**src/rtl/pc_pkg.sv**
```systemverilog
// Shared definitions for the fetch-stage next-PC logic: address width,
// redirect source encodings and the PC register reset value.
package pc_pkg;

    localparam int ADDR_W = 8;

    typedef enum logic [1:0] {
        PC_SEL_INT    = 2'b00,
        PC_SEL_STACK  = 2'b01,
        PC_SEL_BRANCH = 2'b10,
        PC_SEL_RESET  = 2'b11
    } pc_sel_e;

    localparam logic [ADDR_W-1:0] PC_RESET_VAL = 8'h00;

endpackage

```
**src/rtl/pc_reg.sv**
```systemverilog
// Purpose: ADDR_W-wide PC holding register with load enable and async clear.
// Latency: one cycle from d to q when en=1.
// Backpressure: en=0 stalls; q holds and the offered d is dropped.
module pc_reg #(
    parameter int                ADDR_W  = 8,
    parameter logic [ADDR_W-1:0] RST_VAL = '0
) (
    input  logic              clk,
    input  logic              rst_n,
    input  logic              en,
    input  logic [ADDR_W-1:0] d,
    output logic [ADDR_W-1:0] q
);

    logic [ADDR_W-1:0] pc_d;
    logic [ADDR_W-1:0] pc_q;

    always_comb begin
        pc_d = pc_q;
        if (en) begin
            pc_d = d;
        end
    end

    // Clear is independent of clk so the fetch address drops the moment reset asserts.
    always_ff @(posedge clk or negedge rst_n) begin
        if (!rst_n) begin
            pc_q <= RST_VAL;
        end else begin
            pc_q <= pc_d;
        end
    end

    assign q = pc_q;

endmodule

```
**src/rtl/pc_new_unit.sv**
```systemverilog
// Purpose: next-PC mux (sequential/interrupt/stack/branch/reset) plus PC register.
// Latency: pc_new is combinational; pc follows pc_new one edge later when pc_en=1.
// Backpressure: pc_en=0 holds pc; a redirect offered during a stall is not remembered.
module pc_new_unit
    import pc_pkg::*;
#(
    parameter int ADDR_W = pc_pkg::ADDR_W
) (
    input  logic              clk,
    input  logic              rst_n,
    input  logic              pc_en,
    input  logic              pc_src,
    input  logic [1:0]        pc_in_sel,
    input  logic [ADDR_W-1:0] pc_plus_1,
    input  logic [ADDR_W-1:0] stack_addr,
    input  logic [ADDR_W-1:0] branch_addr,
    input  logic [ADDR_W-1:0] reset_addr,
    input  logic [ADDR_W-1:0] interrupt_addr,
    output logic [ADDR_W-1:0] pc_new,
    output logic [ADDR_W-1:0] pc
);

    logic [ADDR_W-1:0] redirect_addr;
    logic [ADDR_W-1:0] pc_new_d;

    // Every encoding maps to exactly one source; there is no priority between them.
    always_comb begin
        redirect_addr = interrupt_addr;
        case (pc_sel_e'(pc_in_sel))
            PC_SEL_INT:    redirect_addr = interrupt_addr;
            PC_SEL_STACK:  redirect_addr = stack_addr;
            PC_SEL_BRANCH: redirect_addr = branch_addr;
            PC_SEL_RESET:  redirect_addr = reset_addr;
        endcase
    end

    // Wrap of the sequential address is the incrementer's job; pass it through untouched.
    always_comb begin
        pc_new_d = pc_plus_1;
        if (pc_src) begin
            pc_new_d = redirect_addr;
        end
    end

    assign pc_new = pc_new_d;

    pc_reg #(
        .ADDR_W  (ADDR_W),
        .RST_VAL (ADDR_W'(PC_RESET_VAL))
    ) u_pc_reg (
        .clk   (clk),
        .rst_n (rst_n),
        .en    (pc_en),
        .d     (pc_new_d),
        .q     (pc)
    );

endmodule

```
**config.mk**
```make
export PLATFORM = asap7
export DESIGN_NAME = pc_new_unit
export DESIGN_NICKNAME = d
export VERILOG_FILES = /design/src/rtl/pc_pkg.sv /design/src/rtl/pc_reg.sv /design/src/rtl/pc_new_unit.sv
export SDC_FILE = /design/constraint.sdc
export NUM_CORES = 1
export LEC_CHECK = 0
export ABC_AREA = 1
export BUFFER_PORTS_ARGS = -buffer_cell BUFx2_ASAP7_75t_R
export CORE_ASPECT_RATIO = 0.8
export CORE_MARGIN = 1.2
export CORE_UTILIZATION = 50
export CORNER = TC
export CTS_CLUSTER_DIAMETER = 15
export DETAILED_ROUTE_END_ITERATION = 7
export PLACE_DENSITY = 0.95
export REMOVE_ABC_BUFFERS = 1
export SLEW_MARGIN = 20
export SYNTH_ARGS = -nofsm -noshare
export SYNTH_HDL_FRONTEND = slang
export SYNTH_SLANG_ARGS = --single-unit
export TNS_END_PERCENT = 50
```
**constraint.sdc**
```tcl
# times in ps, capacitances in fF
create_clock -name clk -period 450 [get_ports clk]
set_clock_uncertainty 15 [all_clocks]
set_input_delay 22.5 -clock clk [delete_from_list [all_inputs] [get_ports clk]]
set_output_delay 22.5 -clock clk [all_outputs]
set_load 3 [all_outputs]
```
==> results.md, run 1 <==
* Min cycle time layout at 265 ps
* Yosys Warn Count at 1
* I/O pin count at 62
* GRT Total Usage at 6.98%
* CTS clk-pin slew, worst paths at 15 ps
* Total CTS buffers at 3
* RSZ-0062 raised after global routing: false
* Remaining Overflow, GRT at 0
* TNS Setup at 0 ps
* Mean Syn Cell Area at 0.128 um^2
* Share of post-route cells with drive strength above 1 at between 40% and 50%
* Peak VDD IR at 804 uV
* Final #Nets at 230
* CTS HTree Levels at 1
* Largest register FFs at 8
* Cell count after synthesis at 115
* IO buf count at slightly above 60
* Vert. Die Dim at approximately 7.3 um
* Outcome: finished clean
* Die width at 8.47 um
* Mapped Area at 14.7 um^2
* Data required time of the critical path at about 410 ps
* Clock sink count at 8
* Die area at 61.4 um^2
* Pleak at between 10 and 15 nW
* Worst slew margin at 62.6%
* Initial core utilization at between 50% and 60%
* CP Capture Type: output port
* Tcrit/Tclk final at 58.9%
* DP HPWL at 298 um
* Synth Register Bits at 8
* Vias per cell at around 5.4
* Routed Antenna Nets at 0
* Post-Route WL at around 330 um
* Startpoint types: primary input
* Skew-Pair Late Insertion Delay at around 37 ps
* CTS Root Buffer Type: BUFx2
* Register Area at just over 3 um^2
* Arrival @ worst endpoint at 228 ps
* CP max FO at 18
* Layout overhead on the synthesized area at 33.0%
* Final setup vio count at 0
* Distinct cell type count after synthesis at 18
* Routability Congestion at 0.489
* Final Hold Viols at 0
* Max Buffers Root-to-Sink at 2
* Hold Path Class: in2reg
* Vias in the first global route at around 1200
* WL/cell at 1.51 um
* 1st-iter DRT viols at 4
* Max-Cap Viols at 0
* FILL cells at 139
* Final core utilization at 71.2%
* Setup CP Type: in2out
* P per Cell Area at 3920 nW/um^2
* First-pass GRT wire length at between 500 and 600 um
* Worst slew pin tran at 120 ps
* Diode count at 0
* Sequential fraction of the synthesis area at 20.6%
* Core area at 27.5 um^2
* Largest net degree at the start of global routing at 19
* Max-slew violation count at 0
* Area of the multi-input gates at 9.20 um^2
* Achievable Freq at around 3800 MHz
* Via count at 1177
* Drt drc at 0
* CTS tree: done
* Drt first pass iters at 2
* Row cnt at 17
[synthesized netlist by cell type, drive strengths merged]
cell / n / area [um^2]
NAND3: 29 / 4.65
INV: 24 / 1.12
NOR2: 15 / 1.37
AO21: 8 / 0.700
AOI21: 8 / 0.933
DFFASRHQN: 8 / 3.03
OAI21: 8 / 0.933
BUF: 7 / 1.33
NAND2: 3 / 0.262
OR2: 3 / 0.262
AND2: 1 / 0.0875
TIEHI: 1 / 0.0437
[layout make-up]
type | instances | area share, %
tie | 8 | 1.79
timing repair buffer | 64 | 23.8
inverter | 24 | 5.73
sequential | 8 | 15.5
tap | 34 | 5.06
clock buffer | 3 | 1.12
multi-input combinational | 75 | 47.0
[worst paths after layout]
check / startpoint / to / slack [ps] / cells after the start
min in group asynchronous: rst_n / u_pc_reg.q[6] / 15 / 4
max: pc_in_sel[1] / pc_new[1] / 185 / 7
max reg2reg: u_pc_reg.q[6] / u_pc_reg.q[6] / 309 / 3
min: pc_plus_1[7] / u_pc_reg.q[7] / 5 / 5
max in group asynchronous: rst_n / u_pc_reg.q[5] / 391 / 4
min reg2reg: u_pc_reg.q[4] / u_pc_reg.q[4] / 53 / 3
[per-layer routing]
| metal | GRT usage, % | routed length (um) | part of all wire (%) |
|---|---|---|---|
| M7 | 0 | 0 | 0 |
| M6 | 0 | 0 | 0 |
| M5 | 4.04 | 29 | 8.9 |
| M4 | 5.53 | 53 | 16 |
| M3 | 13.4 | 142 | 43 |
| M2 | 11.8 | 101 | 31 |
[report_power, final]
part	switching [mW]	total, mW	internal [mW]
logic	0.0245	0.0412	0.0168
clock network	0.00664	0.0134	0.00680
registers	0.000724	0.0220	0.0213
[layout by cell type, fill, tap and decap left out, drive strengths merged, types with 3 or more instances in the layout]
master / instances
AO21: 8
AOI21: 8
BUF: 67
DFFASRHQN: 8
INV: 24
NAND2: 3
NAND3: 29
NOR2: 15
OAI21: 8
OR2: 3
TIEHI: 8
[metrics by stage]
stage | cells | hold WS (ps) | setup slack (ps) | power (mW) | instance area [um^2]
finish | 216 | 4.77 | 185 | 0.0767 | 19.6
global route | 216 | 4.74 | 178 | 0.0803 | 19.6
CTS | 216 | 4.54 | 187 | 0.0771 | 19.6
detailed placement | 210 | 7.68 | 187 | 0.0634 | 19.1
global placement | 210 | 7.20 | 193 | 0.0627 | 19.1
floorplan | 115 | -13.7 | 305 | 0.0448 | 13.7
[worst max-delay path, cell delays in order]
cell     delay [ps]
BUFx2            61
NOR2x2           46
NAND2x1          25
NAND3x1          14
OAI21x1          19
INVx1            10
BUFx2            24
[logic make-up (layout without fill, tap and decap cells)]
kind of cell           Yosys count  in the layout  synth area share, %
and+or+nand+nor                 51             51                 45.0
other                            1              8                0.297
AOI/OAI and AO/OA               24             24                 17.4
buffers and inverters           31             91                 16.6
DFF                              8              8                 20.6
[timing repair]
item,CTS,global route
resized for setup,0,0
endpoints found under the setup margin,0,0
endpoints found under the hold margin,8,0
hold buffers,3,0
setup buffers,0,0
(Power assumes the default switching activity.)
==> run 2, diff against run 1 <==
--- a/config.mk
+++ b/config.mk
@@ -5,15 +5,15 @@
 export SDC_FILE = /design/constraint.sdc
 export NUM_CORES = 1
 export LEC_CHECK = 0
-export ABC_AREA = 1
+export ABC_AREA = 0
 export BUFFER_PORTS_ARGS = -buffer_cell BUFx2_ASAP7_75t_R
 export CORE_ASPECT_RATIO = 0.8
 export CORE_MARGIN = 1.2
-export CORE_UTILIZATION = 50
+export CORE_UTILIZATION = 39
 export CORNER = TC
 export CTS_CLUSTER_DIAMETER = 15
 export DETAILED_ROUTE_END_ITERATION = 7
-export PLACE_DENSITY = 0.95
+export PLACE_DENSITY = 0.85
 export REMOVE_ABC_BUFFERS = 1
 export SLEW_MARGIN = 20
 export SYNTH_ARGS = -nofsm -noshare
==> constraint.sdc (replaced) <==
# times in ps, capacitances in fF
create_clock -name clk -period 230 [get_ports clk]
set_clock_uncertainty 15 [all_clocks]
set_input_delay 11.5 -clock clk [delete_from_list [all_inputs] [get_ports clk]]
set_output_delay 11.5 -clock clk [all_outputs]
set_load 3 [all_outputs]
==> results.md, run 2 <==
* Outcome: finished clean (unchanged)
* Final Hold Viols at 0 (unchanged)
* Drt first pass iters at 2 (unchanged)
* Sequential fraction of the synthesis area at 25.1% (was 20.6%)
* Vias in the first global route at 1305 (was 1236)
* Placed insts at 205 (was 210)
* Async SR Flop Fraction at 100% (unchanged)
* Worst slew pin tran at 73.7 ps (was 120 ps)
* Global routing M4 resource utilization at 4.22% (was 5.53%)
* Arrival @ worst endpoint at 189 ps (was 228 ps)
* Peak VDD IR at 1750 uV (was 804 uV)
* RSZ-0062 raised after global routing: false (unchanged)
* Worst slew margin at 77.0% (was 62.6%)
* Setup CP Type: in2out (unchanged)
* Count leader, synth: INVx1 (was NAND3x1)
* Vias per cell at 5.84 (was 5.45)
* Most frequent cells in the layout: BUFx2, INVx1, AO21x1 (was BUFx2, NAND3x1, INVx1)
* Achievable Freq at 4650 MHz
* Routability Congestion at 0.494 (was 0.489)
* Startpoint types: primary input (unchanged)
* Mean Syn Cell Area at 0.112 um^2 (was 0.128 um^2)
* Hold Path Class: in2async (was in2reg)
* Via count at 1233 (was 1177)
* Pleak at 12.5 nW (was 12.6 nW)
* Final core utilization at 62.8% (was 71.2%)
* Dominant synthesized flop cell: DFFASRHQNx1 (unchanged)
* Data required time of the critical path at 204 ps (was 413 ps)
* Final #Nets at 225 (was 230)
* Cell count after synthesis at 108 (was 115)
* Commonest cells in the netlist: INVx1, AO21x1, OA21x2 (was NAND3x1, INVx1, NOR2x1)
* Min cycle time layout at 215 ps
* Yosys top cell by area: DFFASRHQNx1 (was NAND3x1)
* TNS Setup at 0 ps (unchanged)
* GRT Total Usage at 6.66% (was 6.98%)
* Largest register FFs at 8 (unchanged)
* Max-Cap Viols at 0 (unchanged)
* Hold slack at 1.67 ps (was 4.77 ps)
* M4 wire len at 48 um (was 53 um)
* M2 usage at 12.3% (was 11.8%)
* CP max FO at 20 (was 18)
* Layout overhead on the synthesized area at 46.8% (was 33.0%)
* GR peak layer: M3 (unchanged)
* Most common library cell in the layout ignoring fill and taps: BUFx2 (unchanged)
* I/O pin count at 62 (unchanged)
* CTS tree: done (unchanged)
* Max Buffers Root-to-Sink at 2 (unchanged)
* Die width at 8.62 um (was 8.47 um)
* IO buf count at 61 (unchanged)
* Initial core utilization at 42.8% (was 53.5%)
* DR WL M3 at 148 um (was 142 um)
* Vert. Die Dim at 7.38 um (was 7.25 um)
* CTS clk-pin slew, worst paths at 14 ps (was 15 ps)
* Share of post-route cells with drive strength above 1 at 57.1% (was 40.7%)
* Yosys Warn Count at 1 (unchanged)
* Wire length on M2 at 106 um (was 101 um)
* Core area at 28.3 um^2 (was 27.5 um^2)
* Clock sink count at 8 (unchanged)
* Post-synth top area share at 25.1% (was 31.6%)
* Routed Antenna Nets at 0 (unchanged)
* Total CTS buffers at 3 (unchanged)
* Final setup vio count at 0 (unchanged)
* Largest net degree at the start of global routing at 21 (was 19)
* Drt drc at 0 (unchanged)
* Post-Route WL at 328 um (was 327 um)
* Max-slew violation count at 0 (unchanged)
* P per Cell Area at 8350 nW/um^2 (was 3920 nW/um^2)
* GR Layer Usage M3 at 13.4% (about the same)
* Die area at 63.6 um^2 (was 61.4 um^2)
* Area contributors post-synth: DFFASRHQNx1, OA21x2, AO21x1 (was NAND3x1, DFFASRHQNx1, NOR2x1)
* DP HPWL at 300 um (was 298 um)
* Distinct cell type count after synthesis at 18 (unchanged)
* Tcrit/Tclk final at 93.6%
* Synth Register Bits at 8 (unchanged)
* First-pass GRT wire length at 548 um (was 526 um)
* Diode count at 0 (unchanged)
* CTS HTree Levels at 1 (unchanged)
* CTS Root Buffer Type: BUFx2 (unchanged)
* 1st-iter DRT viols at 19 (was 4)
* WL/cell at 1.55 um (was 1.51 um)
* Layout Cells excl Fill at 211 (was 216)
* Mapped Area at 12.1 um^2 (was 14.7 um^2)
* Skew-Pair Late Insertion Delay at 36 ps (was 37 ps)
* FILL cells at 164 (was 139)
* CP Capture Type: output port (unchanged)
* Remaining Overflow, GRT at 0 (unchanged)
* Row cnt at 17 (unchanged)
==> run 2: timing repair <==
item                                    CTS  global route
setup buffers                             0             0
resized for setup                         0             1
hold buffers                              3             0
endpoints found under the setup margin    0             5
hold endpoints to repair                  8             0
==> run 2: layout make-up <==
type	count	area, um^2	area share, %
multi-input combinational	72	7.44	41.9
inverter	21	0.962	5.42
tie	8	0.350	1.97
clock buffer	3	0.219	1.23
sequential	8	3.03	17.1
timing repair buffer	65	4.75	26.8
tap	34	0.991	5.59
==> run 2: layer usage <==
metal | part of all wire [%] | up-vias
M5 | 7.3 | 0
M1 | - | 503
M2 | 32 | 598
M7 | 0 | -
M4 | 15 | 34
M6 | 0 | 0
M3 | 45 | 98
==> run 2: report_power, final <==
group	switching (mW)	internal, mW	leakage (nW)
logic	0.0378	0.0404	10.8
registers	0.00250	0.0417	1.49
clock network	0.0124	0.0133	0.205
total	0.0527	0.0954	12.5
==> run 2: per-stage QoR <==
stage          total power, mW  worst slack (ps)  cell area, um^2
2_1_floorplan           0.0895              74.3             11.8
6_report                 0.148              14.7             17.7
3_5_place_dp             0.123              8.66             17.3
3_3_place_gp             0.122              10.7             17.3
5_1_grt                  0.155              5.40             17.7
4_1_cts                  0.149              8.80             17.7
==> run 2: worst max-delay path: stages <==
cell,delay (ps)
BUFx2,43
NOR2x1,50
AO21x1,32
OA22x2,26
BUFx2,24
==> run 2: cells by family (layout without fill, tap and decap cells) <==
kind of cell / after synthesis / in the layout / share of synthesized area, %
other cells: 1 / 8 / 0.362
flops: 8 / 8 / 25.1
compound gates: 50 / 50 / 45.6
simple gates: 22 / 22 / 15.9
buf+inv: 27 / 89 / 13.0
==> run 2: path summary, 6_finish.rpt <==
kind / startpoint / endpoint / slack [ps] / cells past startpoint
max: pc_in_sel[0] / pc_new[4] / 15 / 5
min: rst_n / u_pc_reg.q[1] / 2 / 4
max reg2reg: u_pc_reg.q[7] / u_pc_reg.q[7] / 83 / 3
min reg2reg: u_pc_reg.q[1] / u_pc_reg.q[1] / 43 / 1
max in group asynchronous: rst_n / u_pc_reg.q[3] / 183 / 4
min in group clk: pc_plus_1[1] / u_pc_reg.q[1] / 4 / 4
==> run 3, diff against run 2 <==
--- a/config.mk
+++ b/config.mk
@@ -13,7 +13,7 @@
 export CORNER = TC
 export CTS_CLUSTER_DIAMETER = 15
 export DETAILED_ROUTE_END_ITERATION = 7
-export PLACE_DENSITY = 0.85
+export PLACE_DENSITY = 0.77
 export REMOVE_ABC_BUFFERS = 1
 export SLEW_MARGIN = 20
 export SYNTH_ARGS = -nofsm -noshare
==> results.md, run 3 (same netlist as run 2, synthesis figures left out) <==
* Core area at 28.3 um^2 (unchanged)
* DR WL M3 at 133 um (was 148 um)
* Max-Cap Viols at 0 (unchanged)
* Outcome: finished clean (unchanged)
* 1st-iter DRT viols at 8 (was 19)
* Min cycle time layout at 215 ps (about the same)
* Slowest-stage cell, CP: NOR2x1 (unchanged)
* Pleak at 12.5 nW (unchanged)
* Largest register FFs at 8 (unchanged)
* CP Capture Type: output port (unchanged)
* Total CTS buffers at 3 (unchanged)
* CTS clk-pin slew, worst paths at 15 ps (was 14 ps)
* Hold Path Class: in2async (unchanged)
* Diode count at 0 (unchanged)
* CP max FO at 20 (unchanged)
* Initial core utilization at 42.8% (unchanged)
* Final #Nets at 225 (unchanged)
* Via count at 1219 (was 1233)
* Drt first pass iters at 3 (was 2)
* Placed Area at 17.3 um^2 (unchanged)
* CTS tree: done (unchanged)
* Post-Route WL at 325 um (was 328 um)
* Most frequent cells in the layout: BUFx2, INVx1, AO21x1 (unchanged)
* Peak VDD IR at 1480 uV (was 1750 uV)
* CTS HTree Levels at 1 (unchanged)
* Final setup vio count at 0 (unchanged)
* GRT Total Usage at 6.42% (was 6.66%)
* Layout Cells excl Fill at 211 (unchanged)
* Tcrit/Tclk final at 93.6% (about the same)
* Vias per cell at 5.78 (was 5.84)
* CP max stage delay at 50 ps (about the same)
* Setup CP Type: in2out (unchanged)
* Setup Fix Bufs, Post-CTS at 0 (unchanged)
* Worst slew margin at 76.7% (was 77.0%)
* Arrival @ worst endpoint at 189 ps (about the same)
* M4 wire len at 59 um (was 48 um)
* Vert. Die Dim at 7.38 um (unchanged)
* Placed insts at 205 (unchanged)
* Cells along the critical path: BUFx2 -> NOR2x1 -> AO21x1 -> OA22x2 -> BUFx2 (unchanged)
* I/O pin count at 62 (unchanged)
* Most common library cell in the layout ignoring fill and taps: BUFx2 (unchanged)
* Achievable Freq at 4640 MHz (was 4650 MHz)
* Data required time of the critical path at 204 ps (about the same)
* Largest net degree at the start of global routing at 21 (unchanged)
* TNS Setup at 0 ps (unchanged)
* Startpoint types: primary input (unchanged)
* Drt drc at 0 (unchanged)
* Layout overhead on the synthesized area at 46.8% (unchanged)
* Routed Antenna Nets at 0 (unchanged)
* Skew-Pair Late Insertion Delay at 36 ps (about the same)
* Final Hold Viols at 0 (unchanged)
* Clock sink count at 8 (unchanged)
* Post-route cell area at 17.7 um^2 (unchanged)
* First-pass GRT wire length at 514 um (was 548 um)
* Max Buffers Root-to-Sink at 2 (unchanged)
* Die area at 63.6 um^2 (unchanged)
* Share of post-route cells with drive strength above 1 at 57.1% (unchanged)
* Remaining Overflow, GRT at 0 (unchanged)
* DP HPWL at 298 um (was 300 um)
* Die width at 8.62 um (unchanged)
* P per Cell Area at 8350 nW/um^2 (about the same)
* Vias in the first global route at 1210 (was 1305)
* Routability Congestion at 0.495 (was 0.494)
* FILL cells at 161 (was 164)
* IO buf count at 61 (unchanged)
* CTS Root Buffer Type: BUFx2 (unchanged)
* Wire length on M2 at 111 um (was 106 um)
* Row cnt at 17 (unchanged)
* Max-slew violation count at 0 (unchanged)
* WL/cell at 1.54 um (was 1.55 um)
* CP most frequent cell: BUFx2 (unchanged)
* Worst slew pin tran at 74.7 ps (was 73.7 ps)
* RSZ-0062 raised after global routing: false (unchanged)
==> run 3: cell counts in the layout (fill, tap and decap cells not counted) <==
Identical to the previous run, type by type.
==> run 3: critical path: cells and delay by family <==
| family | cells | cell delay (ps) |
|---|---|---|
| AO/OA/AOI/OAI | 2 | 58 |
| buffers and inverters | 2 | 67 |
| AND/OR/NAND/NOR | 1 | 50 |
==> run 3: power breakdown <==
group	internal [mW]	switching (mW)
registers	0.0417	0.00238
logic	0.0405	0.0379
clock network	0.0133	0.0124
total	0.0954	0.0527
==> run 3: timing repair <==
item                                    in CTS  in global routing
endpoints found under the hold margin        8                  0
hold buffers                                 3                  0
endpoints found under the setup margin       0                  3
gates resized for setup                      0                  1
==> run 3: final timing paths <==
path                            slack, ps  cells past startpoint           from            end
worst min register to register         43                      1  u_pc_reg.q[0]  u_pc_reg.q[0]
worst max-delay path                   15                      5   pc_in_sel[0]      pc_new[2]
worst max register to register         84                      3  u_pc_reg.q[3]  u_pc_reg.q[3]
worst min-delay path                    2                      4          rst_n  u_pc_reg.q[1]
max in group asynchronous             183                      4          rst_n  u_pc_reg.q[3]
min in group clk                        3                      4   pc_plus_1[0]  u_pc_reg.q[0]
==> run 3: cell type report <==
type / instances / area, um^2 / share of cell area (%)
tie cells: 8 / 0.350 / 1.97
multi-input cells: 72 / 7.44 / 41.9
well taps: 34 / 0.991 / 5.59
inverters: 21 / 0.962 / 5.42
clock buffers: 3 / 0.219 / 1.23
repair buffers: 65 / 4.75 / 26.8
flip-flops and latches: 8 / 3.03 / 17.1
==> run 3: metrics by stage <==
step                      util [%]  setup slack (ps)  hold WS (ps)  power (mW)
final                         62.8              14.6          1.63       0.148
after global routing          62.8              5.75          1.75       0.154
after CTS                     62.7              7.47          1.42       0.149
after detailed placement      61.2              7.43         -3.61       0.123
after global placement        61.2              10.3         -4.01       0.122
after floorplan                  -              74.3         -24.7      0.0895
==> run 3: per-layer routing <==
| metal | up-vias | global-route usage (%) | share of wire [%] |
|---|---|---|---|
| M1 | 503 | - | - |
| M2 | 588 | 12.3 | 34 |
| M3 | 101 | 11.8 | 41 |
| M4 | 27 | 5.04 | 18 |
| M5 | 0 | 2.51 | 6.2 |
| M6 | 0 | 0 | 0 |
| M7 | - | 0 | 0 |
